==> config.mk <==
export PLATFORM = asap7
export DESIGN_NAME = ps2_kbd_rx
export DESIGN_NICKNAME = d
export VERILOG_FILES = /design/src/rtl/ps2_kbd_rx.sv
export SDC_FILE = /design/constraint.sdc
export NUM_CORES = 1
export LEC_CHECK = 0
export BUFFER_PORTS_ARGS = -buffer_cell BUFx2_ASAP7_75t_R
export CAP_MARGIN = 20
export CORE_MARGIN = 0.75
export CORE_UTILIZATION = 48
export CORNER = TC
export DETAILED_ROUTE_END_ITERATION = 10
export GPL_ROUTABILITY_DRIVEN = 0
export PLACE_DENSITY = 0.69
export SLEW_MARGIN = 20
export SYNTH_ARGS = -nofsm -noshare
export SYNTH_HDL_FRONTEND = slang
export SYNTH_SLANG_ARGS = --single-unit
export TNS_END_PERCENT = 30
==> constraint.sdc <==
# times in ps, capacitances in fF
create_clock -name clk_50mhz -period 345 [get_ports clk_50mhz]
set_input_delay 69 -clock clk_50mhz [delete_from_list [all_inputs] [get_ports clk_50mhz]]
set_output_delay 69 -clock clk_50mhz [all_outputs]
set_load 2 [all_outputs]
==> src/rtl/ps2_kbd_rx.sv <==
// PS/2 keyboard receiver: pin synchronizers, clock de-glitch filter, 11-bit frame
// deserializer with odd parity, E0/F0 prefix folding and a small FWFT event FIFO.
module ps2_kbd_rx #(
  parameter int FILTER_LEN = 8,
  parameter int TIMEOUT    = 100000,
  parameter int FIFO_DEPTH = 4
) (
  input  logic       clk_50mhz,
  input  logic       rst,
  input  logic       PS2_clk,
  input  logic       PS2_Data,
  input  logic       rd_en,
  output logic [9:0] dout,
  output logic       empty,
  output logic       overflow,
  output logic       frame_err,
  output logic       busy
);

  localparam int FCW = $clog2(FILTER_LEN + 1);
  localparam int TCW = $clog2(TIMEOUT + 1);
  localparam int AW  = $clog2(FIFO_DEPTH);
  localparam int CW  = AW + 1;

  typedef enum logic [1:0] {IDLE, DATA, PARITY, STOP} state_t;

  state_t         state_q, state_d;
  logic           clk_s1_q, clk_s1_d, clk_s2_q, clk_s2_d;
  logic           dat_s1_q, dat_s1_d, dat_s2_q, dat_s2_d;
  logic           filt_q, filt_d;
  logic [FCW-1:0] filt_cnt_q, filt_cnt_d;
  logic [TCW-1:0] tmo_cnt_q, tmo_cnt_d;
  logic [2:0]     bit_cnt_q, bit_cnt_d;
  logic [7:0]     shift_q, shift_d;
  logic           par_q, par_d;
  logic           good_q, good_d;
  logic           ext_q, ext_d, brk_q, brk_d;
  logic           frame_err_q, frame_err_d;
  logic           ovf_q, ovf_d;
  logic [AW-1:0]  wr_ptr_q, wr_ptr_d, rd_ptr_q, rd_ptr_d;
  logic [CW-1:0]  cnt_q, cnt_d;

  logic           strobe;
  logic           err;
  logic           push;
  logic           pop;
  logic           full;
  logic           wr;
  logic [9:0]     push_data;
  logic [9:0]     mem [FIFO_DEPTH];

  always_comb begin
    clk_s1_d    = PS2_clk;
    clk_s2_d    = clk_s1_q;
    dat_s1_d    = PS2_Data;
    dat_s2_d    = dat_s1_q;
    filt_d      = filt_q;
    filt_cnt_d  = filt_cnt_q;
    state_d     = state_q;
    bit_cnt_d   = bit_cnt_q;
    shift_d     = shift_q;
    par_d       = par_q;
    good_d      = 1'b0;
    ext_d       = ext_q;
    brk_d       = brk_q;
    ovf_d       = ovf_q;
    wr_ptr_d    = wr_ptr_q;
    rd_ptr_d    = rd_ptr_q;
    cnt_d       = cnt_q;
    strobe      = 1'b0;
    err         = 1'b0;
    push        = 1'b0;
    push_data   = {ext_q, brk_q, shift_q};

    // Filter: the level flips only after FILTER_LEN consecutive differing samples.
    if (clk_s2_q == filt_q) begin
      filt_cnt_d = '0;
    end else if (filt_cnt_q == FCW'(FILTER_LEN - 1)) begin
      filt_d     = clk_s2_q;
      filt_cnt_d = '0;
      strobe     = filt_q;
    end else begin
      filt_cnt_d = filt_cnt_q + 1'b1;
    end

    tmo_cnt_d = (state_q == IDLE || strobe) ? '0 : tmo_cnt_q + 1'b1;

    case (state_q)
      IDLE: begin
        if (strobe && !dat_s2_q) begin
          state_d   = DATA;
          bit_cnt_d = '0;
        end
      end
      DATA: begin
        if (strobe) begin
          shift_d   = {dat_s2_q, shift_q[7:1]};
          bit_cnt_d = bit_cnt_q + 1'b1;
          if (bit_cnt_q == 3'd7) state_d = PARITY;
        end
      end
      PARITY: begin
        if (strobe) begin
          par_d   = dat_s2_q;
          state_d = STOP;
        end
      end
      STOP: begin
        if (strobe) begin
          if (dat_s2_q && (^shift_q ^ par_q)) good_d = 1'b1;
          else                                 err    = 1'b1;
          state_d = IDLE;
        end
      end
      default: state_d = IDLE;
    endcase

    if (state_q != IDLE && !strobe && tmo_cnt_q == TCW'(TIMEOUT)) begin
      state_d   = IDLE;
      tmo_cnt_d = '0;
      err       = 1'b1;
    end

    // Decode runs one cycle after STOP; shift_q is still stable then.
    if (good_q) begin
      if (shift_q == 8'hE0) begin
        ext_d = 1'b1;
      end else if (shift_q == 8'hF0) begin
        brk_d = 1'b1;
      end else begin
        push  = 1'b1;
        ext_d = 1'b0;
        brk_d = 1'b0;
      end
    end
    if (err) begin
      ext_d = 1'b0;
      brk_d = 1'b0;
    end
    frame_err_d = err;

    pop  = rd_en && (cnt_q != '0);
    full = (cnt_q == CW'(FIFO_DEPTH));
    wr   = push && (!full || pop);
    if (push && full && !pop) ovf_d = 1'b1;
    if (wr)  wr_ptr_d = wr_ptr_q + 1'b1;
    if (pop) rd_ptr_d = rd_ptr_q + 1'b1;
    case ({wr, pop})
      2'b10:   cnt_d = cnt_q + 1'b1;
      2'b01:   cnt_d = cnt_q - 1'b1;
      default: cnt_d = cnt_q;
    endcase
  end

  always_ff @(posedge clk_50mhz or posedge rst) begin
    if (rst) begin
      state_q     <= IDLE;
      clk_s1_q    <= 1'b1;
      clk_s2_q    <= 1'b1;
      dat_s1_q    <= 1'b1;
      dat_s2_q    <= 1'b1;
      filt_q      <= 1'b1;
      filt_cnt_q  <= '0;
      tmo_cnt_q   <= '0;
      bit_cnt_q   <= '0;
      shift_q     <= '0;
      par_q       <= 1'b0;
      good_q      <= 1'b0;
      ext_q       <= 1'b0;
      brk_q       <= 1'b0;
      frame_err_q <= 1'b0;
      ovf_q       <= 1'b0;
      wr_ptr_q    <= '0;
      rd_ptr_q    <= '0;
      cnt_q       <= '0;
    end else begin
      state_q     <= state_d;
      clk_s1_q    <= clk_s1_d;
      clk_s2_q    <= clk_s2_d;
      dat_s1_q    <= dat_s1_d;
      dat_s2_q    <= dat_s2_d;
      filt_q      <= filt_d;
      filt_cnt_q  <= filt_cnt_d;
      tmo_cnt_q   <= tmo_cnt_d;
      bit_cnt_q   <= bit_cnt_d;
      shift_q     <= shift_d;
      par_q       <= par_d;
      good_q      <= good_d;
      ext_q       <= ext_d;
      brk_q       <= brk_d;
      frame_err_q <= frame_err_d;
      ovf_q       <= ovf_d;
      wr_ptr_q    <= wr_ptr_d;
      rd_ptr_q    <= rd_ptr_d;
      cnt_q       <= cnt_d;
    end
  end

  // Storage carries no reset; entries are only visible through the counted window.
  always_ff @(posedge clk_50mhz) begin
    if (wr) mem[wr_ptr_q] <= push_data;
  end

  assign empty     = (cnt_q == '0);
  assign dout      = empty ? 10'd0 : mem[rd_ptr_q];
  assign overflow  = ovf_q;
  assign frame_err = frame_err_q;
  assign busy      = (state_q != IDLE);

endmodule

# Word-level counts from Yosys, hierarchy flattened
# Memory sizes are Yosys's and may differ from the RTL's.
# Index checks and enable logic that the tools add are counted.
[totals]
reg_bits = 52
latchBits = 0
ram_bits = 40
romBits = 0
in_bits = 5
output_inout_bits = 14
wordCells = 117
memories = 1
[op_classes]
add_sub_neg = 7
mul = 0
div = 0
n_lt_le_gt_ge = 0
n_eq_ne = 21
shift = 0
mux = 38
bitwise = 2
n_reduce_logical = 29
[memory_table]
columns = ["name", "depth", "word_bits", "rd", "rd_clocked_by_memory_dff", "wr", "line_no", "source"]
rows = [
  ["mem", 4, 10, 1, 0, 1, "50", "logic [9:0] mem [FIFO_DEPTH];"],
]
[ops]
columns = ["cell", "count"]
rows = [
  ["17-bit two-way mux", 2],
  ["1-bit two-way mux", 22],
  ["17-bit by 1-bit adder with 17-bit output (second input constant)", 1],
  ["17-bit == test (second input constant)", 1],
  ["8-bit == test (second input constant)", 2],
  ["3-bit != test (second input constant)", 5],
  ["2-bit two-way mux", 6],
  ["3-bit one-hot mux with 2 select lines", 2],
  ["10-bit two-way mux", 1],
  ["2-bit AND reduction", 5],
  ["1-bit logical AND", 8],
  ["4-bit two-way mux", 2],
  ["2-bit one-hot mux with 4 select lines", 1],
  ["2-bit nonzero test", 4],
  ["8-bit parity", 1],
  ["3-bit by 1-bit adder with 3-bit output (second input constant)", 2],
  ["2-bit == test (second input constant)", 3],
  ["3-bit == test (second input constant)", 2],
  ["3-bit two-way mux", 2],
  ["5-bit AND reduction", 1],
  ["2-bit by 1-bit adder with 2-bit output (second input constant)", 2],
  ["4-bit by 1-bit adder with 4-bit output (second input constant)", 1],
  ["2-bit by 1-bit == test with 1-bit output (second input constant)", 2],
  ["4-bit by 3-bit == test with 1-bit output (second input constant)", 1],
  ["other kinds (13)", 18],
]

# Logic depth before layout (Yosys ltp)
# Gate-level depths: netlist of run 1.
[depth]
depth_word = 9
mapped_depth = 8
ltp_nobuf = 6

# Worst setup path before layout of run 1
# No wires, ideal clock.
[synth_path]
kind = "register -> register"
start = "register tmo_cnt_q[0]"
end = "register tmo_cnt_q[16]"
setup_ps = 19.0
t_arrival_ps = 343.8
required_time_ps = 326.0
setup_slack_ps = -17.7
path_stages_with_launch = 7
n_path_buf = 0
period_less_slack_ps = 362.7
path_cell_list = "DFFASRHQNx1 OR5x1 OR5x1 OR5x1 OR4x1 XNOR2x1 AND2x2"
[synth_between]
elab_chain_len = 3
elab_cells_between_ends = 5
cone_classes = "add/sub (1); eq/ne (1); mux (2); reduce/logical (1)"
[synth_lines]
columns = ["element", "line_no", "source"]
rows = [
  ["start, declared", "32", "logic [TCW-1:0] tmo_cnt_q, tmo_cnt_d;"],
  ["start signal, assigned", "184", "tmo_cnt_q <= tmo_cnt_d;"],
  ["17-bit by 1-bit adder with 17-bit output / 17-bit == test (equally long branches)", "86, 118", ""],
  ["17-bit two-way mux / 1-bit logical AND (equally long branches)", "86, 118", ""],
  ["17-bit two-way mux *", "118", "if (state_q != IDLE && !strobe && tmo_cnt_q == TCW'(TIMEOUT)) begin"],
  ["named net tmo_cnt_d[16]", "32", ""],
]
# Mark *: on every way through the listed nets, which the timed path passes. The rest lies on a longest branch.
# A chain may end at the register's enable or synchronous reset.

# Worst setup path in the final report of run 1
[layout_path]
start = "register rd_ptr_q[0]"
end = "output dout[9]"
[layout_between]
elab_chain_len = 2
[layout_lines]
columns = ["element", "line_no", "source"]
rows = [
  ["start, declared", "40", "logic [AW-1:0] wr_ptr_q, wr_ptr_d, rd_ptr_q, rd_ptr_d;"],
  ["start signal, assigned", "194", "rd_ptr_q <= rd_ptr_d;"],
  ["memory read 4 x 10 bit", "-", ""],
  ["10-bit two-way mux", "205", "assign dout = empty ? 10'd0 : mem[rd_ptr_q];"],
  ["end, declared", "13", "output logic [9:0] dout,"],
]
# No other way between the ends.

==> impl_results.md, run 1 <==
* Total Die Area at 173 um2
* Number of remaining DRC errors at 0
* Worst-margin pin slew at roughly 160 ps
* Final wirelength at 1.03 mm
* Post-placement cell count at 604
* Crit path cell chain: BUFx6f -> BUFx6f -> NAND2x1 -> OA211x2 -> OA21x2 -> BUFx2
* Maximum clock frequency at 2990 MHz
* Hold Violations, Final at 0
* Normalized max-slew margin at 0.492
* Number of I/O pins at 19
* Half-perimeter wire length of the detailed placement result at approximately 720 um
* Pin count of the biggest net entering global routing at 42
* Pint at 0.561 mW
* Clk Latency, worst-skew pair at 66 ps
* Net switching power at approximately 0.29 mW
* Synthesized flop and latch total at 92
* CTS HTree Levels at 3
* Reg power frac at 0.370
* Shortest clock period the worst path allows after layout at around 330 ps
* Mapped Area at around 65 um2
* Unique cell type count in the Yosys netlist at 27
* Worst setup SP type: flop
* Fraction of power consumed by the clock network at 0.210
* Most used cells in the layout excluding fill and tap cells: NAND2x1, DFFASRHQNx1, TIEHIx1, INVx1, DFFHQNx1
* Core area at 132 um2
* Cts bufs inserted at 9
* Post-Layout Cell Count at between 600 and 700
* Die span in x at 13.2 um
* Row count at 42
* Count of antenna-violating nets left after detailed routing at 0
* Critical Path End Type: output port
* Switching fraction of total power at 0.343
* Count of final setup violators at 0
* Final standard cell utilization of the core at 0.561
* Root buffer cell: BUFx4
* Pleak at 62.5 nW
* Synthesized area divided by synthesized cell count at 0.143 um2
* Type of the tightest min-delay check: in2reg
* PD cells at 11600 nW/um2
* Cell types with the largest area share after synthesis: DFFASRHQNx1, DFFHQNx1, NAND2x1
* Count of fill cells added during filler insertion at 687
* Final antenna diode count at 0
* Data required time of the critical path at 276 ps
* Initial core utilization at 0.495
* Maximum clock path buffer count at 2
* CTS tree: done
* Detail-routed via count per cell at 6.44
* Register clock-pin slew on the reported worst setup and hold paths at 25 ps
* Maximum vdd drop at 0.00359 V
* Area fraction of the dominant cell type after synthesis at 0.302
* First-pass GRT wire length at 1.73 mm
* Type of the worst setup path: reg2out
* GR Util All Layers at 0.0767
* Slowest Stage Delay on Critical Path at 61 ps
* Average wire per standard cell at approximately 1.6 um
* Share of cells above drive strength 1 at 0.333
* Sequential share of the synthesized area at 0.481
* Area growth, synth to finish at 13.3%
* 1st-iter DRT viols at 91
* Sum of overflow across all layers after global routing at 0
* Slowest stage cell on the critical path: DFFASRHQNx1
* Via Count at 4047
* RSZ-0062 raised after global routing: yes
* Gate Count Post-Synth at roughly 460
* Max-slew violation count at 0
* MaxCap Viol Count at 0
* Clock skew at roughly 4.3 ps
* Final instance area at approximately 74 um2
* Result of the run: completed
* Setup TNS at 0 ps
* Pre-Repair DR Iteration Count at 3
* Critical Path AT at 266 ps
* Number of nets in the layout at 544
* Combinational share of power at 0.420
* Number of warnings issued by yosys at 1
* Num Clock Sinks at 92
* Instance area at placement at a little over 70 um2
* CP Max Fanout at 10
* Most frequent standard cell in the layout excluding fill and tap cells: NAND2x1
* Number of port buffers at 18
* Height of the die at between 10 and 15 um
* Top cell by count, worst path: BUFx6f
* Portion of the clock cycle consumed by the worst path in the final layout at 0.971
* Synth area leader: DFFASRHQNx1
* Vias in the first global route at 3758
final timing paths:
| kind | startpoint | endpoint | slack [ps] | cells after the start |
|---|---|---|---|---|
| min in group asynchronous | rst | overflow$_DFFE_PP0P_ | 31 | 2 |
| worst max-delay path | rd_ptr_q[0]$_DFFE_PP0P_ | dout[9] | 10 | 6 |
| worst min register to register | clk_s1_q$_DFF_PP1_ | clk_s2_q$_DFF_PP1_ | 46 | 1 |
| worst max register to register | tmo_cnt_q[4]$_DFF_PP0_ | tmo_cnt_q[16]$_DFF_PP0_ | 20 | 6 |
| worst min-delay path | PS2_clk | clk_s1_q$_DFF_PP1_ | 18 | 2 |
| max in group asynchronous | rst | tmo_cnt_q[1]$_DFF_PP0_ | 216 | 3 |
metrics by stage:
| step | total power [mW] | hold slack, ps | worst slack, ps |
|---|---|---|---|
| 2_1_floorplan | 0.587 | 46.6 | -8.95 |
| 3_3_place_gp | 0.653 | 47.2 | 31.1 |
| 3_5_place_dp | 0.656 | 47.7 | 26.6 |
| 4_1_cts | 0.833 | 0.303 | 0.803 |
| 5_1_grt | 0.889 | 13.4 | -0.889 |
| 6_report | 0.854 | 18.0 | 10.1 |
power by group through the flow:
stage / clock (mW) / combinational [mW] / sequential [mW]
final: 0.180 / 0.359 / 0.316
after global routing: 0.193 / 0.378 / 0.318
after floorplan: 0 / 0.261 / 0.326
after global placement: 0 / 0.326 / 0.327
after CTS: 0.184 / 0.330 / 0.318
after detailed placement: 0 / 0.329 / 0.327
sequential cells by signal, summed over array words and instances, names as in the netlist, 2 cells and up:
| name | flops |
|---|---|
| cnt_q | 3 |
| shift_q | 8 |
| mem | 40 |
| tmo_cnt_q | 17 |
| rd_ptr_q | 2 |
| filt_cnt_q | 4 |
| state_q | 2 |
| bit_cnt_q | 3 |
| wr_ptr_q | 2 |
critical path: cells and delay by family, from the launching register on:
family	cells	cell delay (ps)
AOI/OAI and AO/OA	2	60
and+or+nand+nor	1	9
buffers and inverters	3	68
DFF	1	61
timing repair:
| item | in CTS | in global routing |
|---|---|---|
| pin swaps | 0 | 0 |
| resized for setup | 1 | 7 |
| endpoints found under the hold margin | 1 | 1 |
| cloned | 0 | 3 |
| setup endpoints to repair | 11 | 10 |
| hold buffers | 1 | 1 |
| setup buffers | 0 | 3 |
area by class of cell:
| cell class | count | area [um2] | area share |
|---|---|---|---|
| multi-input combinational | 289 | 29.8 | 0.403 |
| sequential | 92 | 31.4 | 0.425 |
| tie | 52 | 2.27 | 0.0308 |
| timing repair buffer | 48 | 4.23 | 0.0572 |
| clock buffer | 15 | 1.59 | 0.0215 |
| clock inverter | 1 | 0.0729 | 0.000987 |
| inverter | 47 | 2.07 | 0.0280 |
| tap | 84 | 2.45 | 0.0332 |
cell usage after synthesis (all sizes together):
library cell and number:
DFFASRHQN 52, INV 47, TIEHI 1, OAI21 10
AOI21 27, AND5 1, AO21 7, OR4 3
AND4 11, OA21 36, OR5 3, NAND2 59
DFFHQN 40, AO22 3, AND2 32, OAI22 1
NOR3 1, AND3 23, OR3 13, XOR2 7
OA211 22, NOR2 10, XNOR2 14, OR2 5
AOI211 1, BUF 27
cells by family after synthesis:
logic type | synth area share
compound gates | 0.182
xor+xnor | 0.0519
buf+inv | 0.0617
flops | 0.481
other cells | 0.000671
simple gates | 0.222
routing by layer:
layer | wire length [um] | vias to the layer above | GRT usage
M7 | 0 | - | 0
M6 | 0 | 0 | 0
M5 | 17 | 0 | 0.0215
M4 | 62 | 17 | 0.0265
M3 | 543 | 129 | 0.160
M2 | 410 | 2281 | 0.166
M1 | - | 1620 | -
Note: power is estimated with default switching activity, not from simulation.
==> inputs of run 2 (changes only) <==
--- a/config.mk
+++ b/config.mk
@@ -7,6 +7,7 @@
 export LEC_CHECK = 0
 export BUFFER_PORTS_ARGS = -buffer_cell BUFx2_ASAP7_75t_R
 export CAP_MARGIN = 20
+export CORE_ASPECT_RATIO = 0.8
 export CORE_MARGIN = 0.75
 export CORE_UTILIZATION = 48
 export CORNER = TC
==> impl_results.md, run 2 (synthesis gave the netlist of run 1 again) <==
* Result of the run: completed
* Via Count at 4122 (+1.9%)
* RSZ-0062 raised after global routing: yes
* Pin count of the biggest net entering global routing at 42 (unchanged)
* Number of remaining DRC errors at 0 (unchanged)
* Max-slew violation count at 0 (unchanged)
* 1st-iter DRT viols at 84 (-7.7%)
* Switching fraction of total power at 0.310 (-0.0337)
* Net switching power at 0.314 mW (+6.9%)
* Maximum clock frequency at 2960 MHz (-0.91%)
* Top flop regs: mem x40, tmo_cnt_q x17, shift_q x8
* Number of cells traversed by the worst register-to-register path at 6 (unchanged)
* Fraction of power consumed by the clock network at 0.286 (+0.076)
* Final wirelength at 1.05 mm (+1.5%)
* Most frequent standard cell in the layout excluding fill and tap cells: NAND2x1
* Shortest clock period the worst path allows after layout at 338 ps (+3.07 ps)
* Pleak at 67.1 nW (+7.5%)
* CP Max Fanout at 6 (-4)
* Detail-routed via count per cell at 6.65 (+3.2%)
* PD cells at 13300 nW/um2 (+15%)
* Average wire per standard cell at 1.69 um (+2.9%)
* Critical Path End Type: output port
* Fin Hold WS at 17.4 ps (-0.674 ps)
* Num Clock Sinks at 92 (unchanged)
* Normalized max-slew margin at 0.598 (+0.105)
* Number of port buffers at 18 (unchanged)
* Crit path buf inv count at 3 (unchanged)
* Most flops, register: mem
* Number of I/O pins at 19 (unchanged)
* Share of cells above drive strength 1 at 0.333 (unchanged)
* Count of antenna-violating nets left after detailed routing at 0 (unchanged)
* Combinational share of power at 0.402 (-0.018)
* Max reg flops at 40 (unchanged)
* Portion of the clock cycle consumed by the worst path in the final layout at 0.980 (+0.00888)
* Top Family by Delay on Critical Path: buffers and inverters
* Maximum vdd drop at 0.00410 V (+14%)
* Most used cells in the layout excluding fill and tap cells: NAND2x1, DFFASRHQNx1, TIEHIx1, INVx1, DFFHQNx1
* Clk Latency, worst-skew pair at 67 ps (about the same)
* Count of final setup violators at 0 (unchanged)
* Cts bufs inserted at 9 (unchanged)
* Height of the die at 11.9 um (-9.4%)
* Worst setup SP type: flop
* Post-placement cell count at 596 (-1.3%)
* First-pass GRT wire length at 1.70 mm (-1.9%)
* Slack of the worst reg-to-reg path at 24 ps (+5 ps)
* Vias in the first global route at 3663 (-2.5%)
* Clock skew at 4.64 ps (+0.300 ps)
* Data required time of the critical path at 276 ps (about the same)
* Worst-margin pin slew at 129 ps (-33.7 ps)
* Area growth, synth to finish at 16.7%
* Slowest stage cell on the critical path: DFFASRHQNx1
* CTS tree: done
* Row count at 38 (-9.5%)
* Crit path cell chain: BUFx6f -> BUFx12f -> NAND2x1 -> OA211x2 -> OA21x2 -> BUFx3
* Core area at 134 um2 (+1.4%)
* Number of nets in the layout at 544 (unchanged)
* Total Die Area at 173 um2 (+0.13%)
* Critical Path AT at 269 ps (+3 ps)
* Launch instance of the worst min-delay path: PS2_Data
* End of the worst register-to-register path: tmo_cnt_q[16]$_DFF_PP0_
* Register clock-pin slew on the reported worst setup and hold paths at 29 ps (+4 ps)
* CTS HTree Levels at 3 (unchanged)
* Number of instances on the worst hold path at 2 (unchanged)
* Die span in x at 14.5 um (+10%)
* Pint at 0.699 mW (+25%)
* Slowest Stage Delay on Critical Path at 63 ps (about the same)
* Type of the worst setup path: reg2out
* Hold Violations, Final at 0 (unchanged)
* Pre-Repair DR Iteration Count at 3 (unchanged)
* Root buffer cell: BUFx4
* Initial core utilization at 0.488 (-0.00692)
* Reg power frac at 0.313 (-0.057)
* MaxCap Viol Count at 0 (unchanged)
* Maximum clock path buffer count at 2 (unchanged)
* GR Util All Layers at 0.0771 (+0.000441)
* Sum of overflow across all layers after global routing at 0 (unchanged)
* Post-Layout Cell Count at 620 (-1.3%)
* Worst reg2reg path startpoint: tmo_cnt_q[0]$_DFF_PP0_
* Endpoint of the worst hold path: dat_s1_q$_DFF_PP1_
* CP Depth at 6 (unchanged)
* Type of the tightest min-delay check: in2reg
* Final antenna diode count at 0 (unchanged)
* Half-perimeter wire length of the detailed placement result at 714 um (-1.2%)
[run 2: worst reg2reg max path, stage delays in order, from the launching register on]
cell and delay (ps):
DFFASRHQNx1 65, OR5x1 53, OR5x1 44, OR5x1 56, OR4x1 51, XNOR2x1 14
AND2x2 21
[run 2: cell type report]
class	count	area [um2]
fillers	679	57.5
flip-flops and latches	92	31.4
multi-input cells	289	29.8
repair buffers	48	5.28
clock buffers	15	2.96
tie cells	52	2.27
well taps	76	2.22
inverters	47	2.07
clock inverters	1	0.0729
[run 2: what timing repair did]
item                                    in CTS  in global routing
hold endpoints to repair                     2                  0
hold buffers                                 2                  0
setup buffers                                0                  2
endpoints found under the setup margin      11                 10
gates cloned                                 0                  4
pin swaps                                    0                  1
gates resized for setup                      1                 29
[run 2: how the worst max path moves through the flow]
stage / startpoint / to / slack [ps]
global placement: tmo_cnt_q[4]$_DFF_PP0_ / tmo_cnt_q[16]$_DFF_PP0_ / 32
floorplan: tmo_cnt_q[0]$_DFF_PP0_ / tmo_cnt_q[16]$_DFF_PP0_ / -9
detailed placement: tmo_cnt_q[0]$_DFF_PP0_ / tmo_cnt_q[16]$_DFF_PP0_ / 29
CTS: rd_ptr_q[0]$_DFFE_PP0P_ / dout[0] / 2
global route: rd_ptr_q[0]$_DFFE_PP0P_ / dout[0] / -3
finish: rd_ptr_q[0]$_DFFE_PP0P_ / dout[1] / 7
[run 2: layer usage]
metal	global-route usage	vias to the layer above	routed length [um]
M7	0	-	0
M6	0	0	0
M5	0.0176	0	11
M4	0.0279	16	67
M3	0.159	147	535
M2	0.173	2339	435
M1	-	1620	-
[run 2: stage by stage]
step / power (mW) / util / cell area, um2 / setup slack [ps] / TNS (ps)
floorplan: 0.587 / - / 67.4 / -8.95 / -12.7
CTS: 0.939 / 0.556 / 74.3 / 2.15 / 0
global route: 1.04 / 0.570 / 76.0 / -2.91 / -19.6
global placement: 0.652 / 0.532 / 71.0 / 32.4 / 0
finish: 1.01 / 0.570 / 76.0 / 7.04 / 0
detailed placement: 0.654 / 0.532 / 71.0 / 29.2 / 0
[run 2: power groups by stage]
stage | Sequential [mW] | Combinational, mW | Clock [mW]
final | 0.317 | 0.407 | 0.289
after global placement | 0.326 | 0.326 | 0
after floorplan | 0.326 | 0.261 | 0
after detailed placement | 0.327 | 0.327 | 0
after CTS | 0.317 | 0.330 | 0.292
after global routing | 0.319 | 0.424 | 0.301
==> inputs of run 3 (changes only) <==
--- a/config.mk
+++ b/config.mk
@@ -14,6 +14,7 @@
 export DETAILED_ROUTE_END_ITERATION = 10
 export GPL_ROUTABILITY_DRIVEN = 0
 export PLACE_DENSITY = 0.69
+export REMOVE_ABC_BUFFERS = 1
 export SLEW_MARGIN = 20
 export SYNTH_ARGS = -nofsm -noshare
 export SYNTH_HDL_FRONTEND = slang
==> constraint.sdc (replaced) <==
# times in ps, capacitances in fF
create_clock -name clk_50mhz -period 300 [get_ports clk_50mhz]
set_input_delay 60 -clock clk_50mhz [delete_from_list [all_inputs] [get_ports clk_50mhz]]
set_output_delay 60 -clock clk_50mhz [all_outputs]
set_load 2 [all_outputs]
==> impl_results.md, run 3 (synthesis gave the netlist of run 1 again) <==
* Count of antenna-violating nets left after detailed routing at 0 (unchanged)
* Final antenna diode count at 0 (unchanged)
* First-pass GRT wire length at 1.74 mm (+2.1%)
* Pre-Repair DR Iteration Count at 3 (unchanged)
* Most used cells in the layout excluding fill and tap cells: NAND2x1, DFFASRHQNx1, TIEHIx1, INVx1, DFFHQNx1
* Count of final setup violators at 13 (+13)
* CP Max Fanout at 41 (+35)
* Total Die Area at 173 um2 (unchanged)
* Final worst setup slack at -32.7 ps (-39.8 ps)
* Number of remaining DRC errors at 0 (unchanged)
* Row count at 38 (unchanged)
* Footprint of the flip-flops and latches at 31.4 um2 (unchanged)
* Critical Path End Type: output port
* Number of port buffers at 18 (unchanged)
* Area of the multi-input gates at 29.9 um2 (+0.39%)
* Data required time of the critical path at 240 ps (-36 ps)
* Normalized max-slew margin at 0.653 (+0.0552)
* Via Count at 4106 (-0.39%)
* Clock skew at 5.59 ps (+0.950 ps)
* Setup TNS at -315 ps (-315 ps)
* Post-Layout Cell Count at 629 (+1.5%)
* RSZ-0062 raised after global routing: yes
* Register clock-pin slew on the reported worst setup and hold paths at 27 ps (-2 ps)
* 1st-iter DRT viols at 92 (+9.5%)
* Sum of overflow across all layers after global routing at 0 (unchanged)
* Shortest clock period the worst path allows after layout at 333 ps
* Worst-margin pin slew at 111 ps (-17.7 ps)
* CTS tree: done
* PD cells at 13900 nW/um2 (+4.7%)
* Detail-routed via count per cell at 6.53 (-1.8%)
* Max-slew violation count at 0 (unchanged)
* Worst setup SP type: flop
* MaxCap Viol Count at 0 (unchanged)
* Area growth, synth to finish at 15.6%
* Type of the worst setup path: reg2out
* Maximum clock frequency at between 3000 and 4000 MHz
* Share of cells above drive strength 1 at 0.345 (+0.0127)
* Final wirelength at 1.03 mm (-2.4%)
* CTS HTree Levels at 3 (unchanged)
* Portion of the clock cycle consumed by the worst path in the final layout at 1.11
* Root buffer cell: BUFx4
* Top flop regs: mem x40, tmo_cnt_q x17, shift_q x8
* Setup slack at placement at -20.5 ps (-49.8 ps)
* Count of fill cells added during filler insertion at 658 (-3.1%)
* Height of the die at 11.9 um (unchanged)
* Half-perimeter wire length of the detailed placement result at 727 um (+1.8%)
* Number of nets in the layout at 553 (+1.7%)
* Type of the tightest min-delay check: in2reg
* Num Clock Sinks at 92 (unchanged)
* Most frequent standard cell in the layout excluding fill and tap cells: NAND2x1
* Pleak at 66.4 nW (-1.1%)
* Critical Path AT at 273 ps (+4 ps)
* Cts bufs inserted at 9 (unchanged)
* Initial core utilization at 0.488 (unchanged)
* Hold Violations, Final at 0 (unchanged)
* Clk Latency, worst-skew pair at 67 ps (about the same)
* Most flops, register: mem
* Vias in the first global route at 3832 (+4.6%)
* Pin count of the biggest net entering global routing at 42 (unchanged)
* Result of the run: finished, violations left
* Average wire per standard cell at 1.63 um (-3.8%)
* Maximum clock path buffer count at 2 (unchanged)
* Violations in the final reports: setup timing
* Post-placement cell count at 610 (+2.3%)
* Core area at 134 um2 (unchanged)
* GR Util All Layers at 0.0784 (+0.00126)
* Number of I/O pins at 19 (unchanged)
* Max reg flops at 40 (unchanged)
* Die span in x at 14.5 um (unchanged)
* Maximum vdd drop at 0.00389 V (-5.2%)
-- run 3: cell types whose count changed in the layout (fill, tap and decap cells not counted), moves of 2 or more --
cell	change
BUFx10	+2
BUFx12f	-5
BUFx2	+10
BUFx6f	-2
BUFx24	-2
BUFx3	+4
-- run 3: path summary, 6_finish.rpt --
kind                                              start                       to  slack [ps]  cells after the start
worst min-delay path                           PS2_Data       dat_s1_q$_DFF_PP1_           8                      2
min in group asynchronous                           rst  tmo_cnt_q[10]$_DFF_PP0_           9                      2
max in group asynchronous                           rst  filt_cnt_q[1]$_DFF_PP0_         208                      3
worst max register to register   tmo_cnt_q[1]$_DFF_PP0_  tmo_cnt_q[16]$_DFF_PP0_          -9                      6
worst min register to register       dat_s1_q$_DFF_PP1_       dat_s2_q$_DFF_PP1_          46                      1
worst max-delay path            rd_ptr_q[0]$_DFFE_PP0P_                  dout[2]         -33                      5
-- run 3: final cells by class --
cell class,count,area share
Sequential cell,92,0.416
Timing Repair Buffer,57,0.0670
Clock buffer,13,0.0292
Multi-Input combinational cell,289,0.397
Clock inverter,3,0.00329
Tie cell,52,0.0302
Tap cell,76,0.0294
Inverter,47,0.0275
-- run 3: power breakdown --
group | switching (mW) | internal (mW) | leakage [nW]
clock | 0.127 | 0.153 | 3.40
sequential | 0.0190 | 0.335 | 16.6
combinational | 0.200 | 0.217 | 46.5
-- run 3: per-stage QoR --
step                instance area, um2  power, mW  utilization  hold WS, ps
finish                            75.3       1.05        0.564         8.09
global placement                  72.4      0.769        0.542         47.6
global route                      75.3       1.09        0.564         3.56
floorplan                         65.4      0.657            -         46.6
CTS                               75.2       1.05        0.563         6.54
detailed placement                72.4      0.773        0.542         48.0
-- run 3: repair_timing --
item,4_1_cts,5_1_grt
setup buffers,1,0
pin swaps,9,4
endpoints found under the setup margin,16,17
endpoints found under the hold margin,2,0
resized for setup,5,2
hold buffers,2,0
-- run 3: per-layer routing --
layer	global-route usage	up-vias	routed length [um]
M1	-	1637	-
M4	0.0267	14	63
M2	0.175	2325	423
M7	0	-	0
M3	0.163	130	522
M5	0.0176	0	16
M6	0	0	0
-- run 3: worst max-delay path: stages, from the launching register on --
cell         delay (ps)
DFFASRHQNx1          62
BUFx10               33
NAND2x1              13
OA211x2              37
OA21x2               25
BUFx2                21
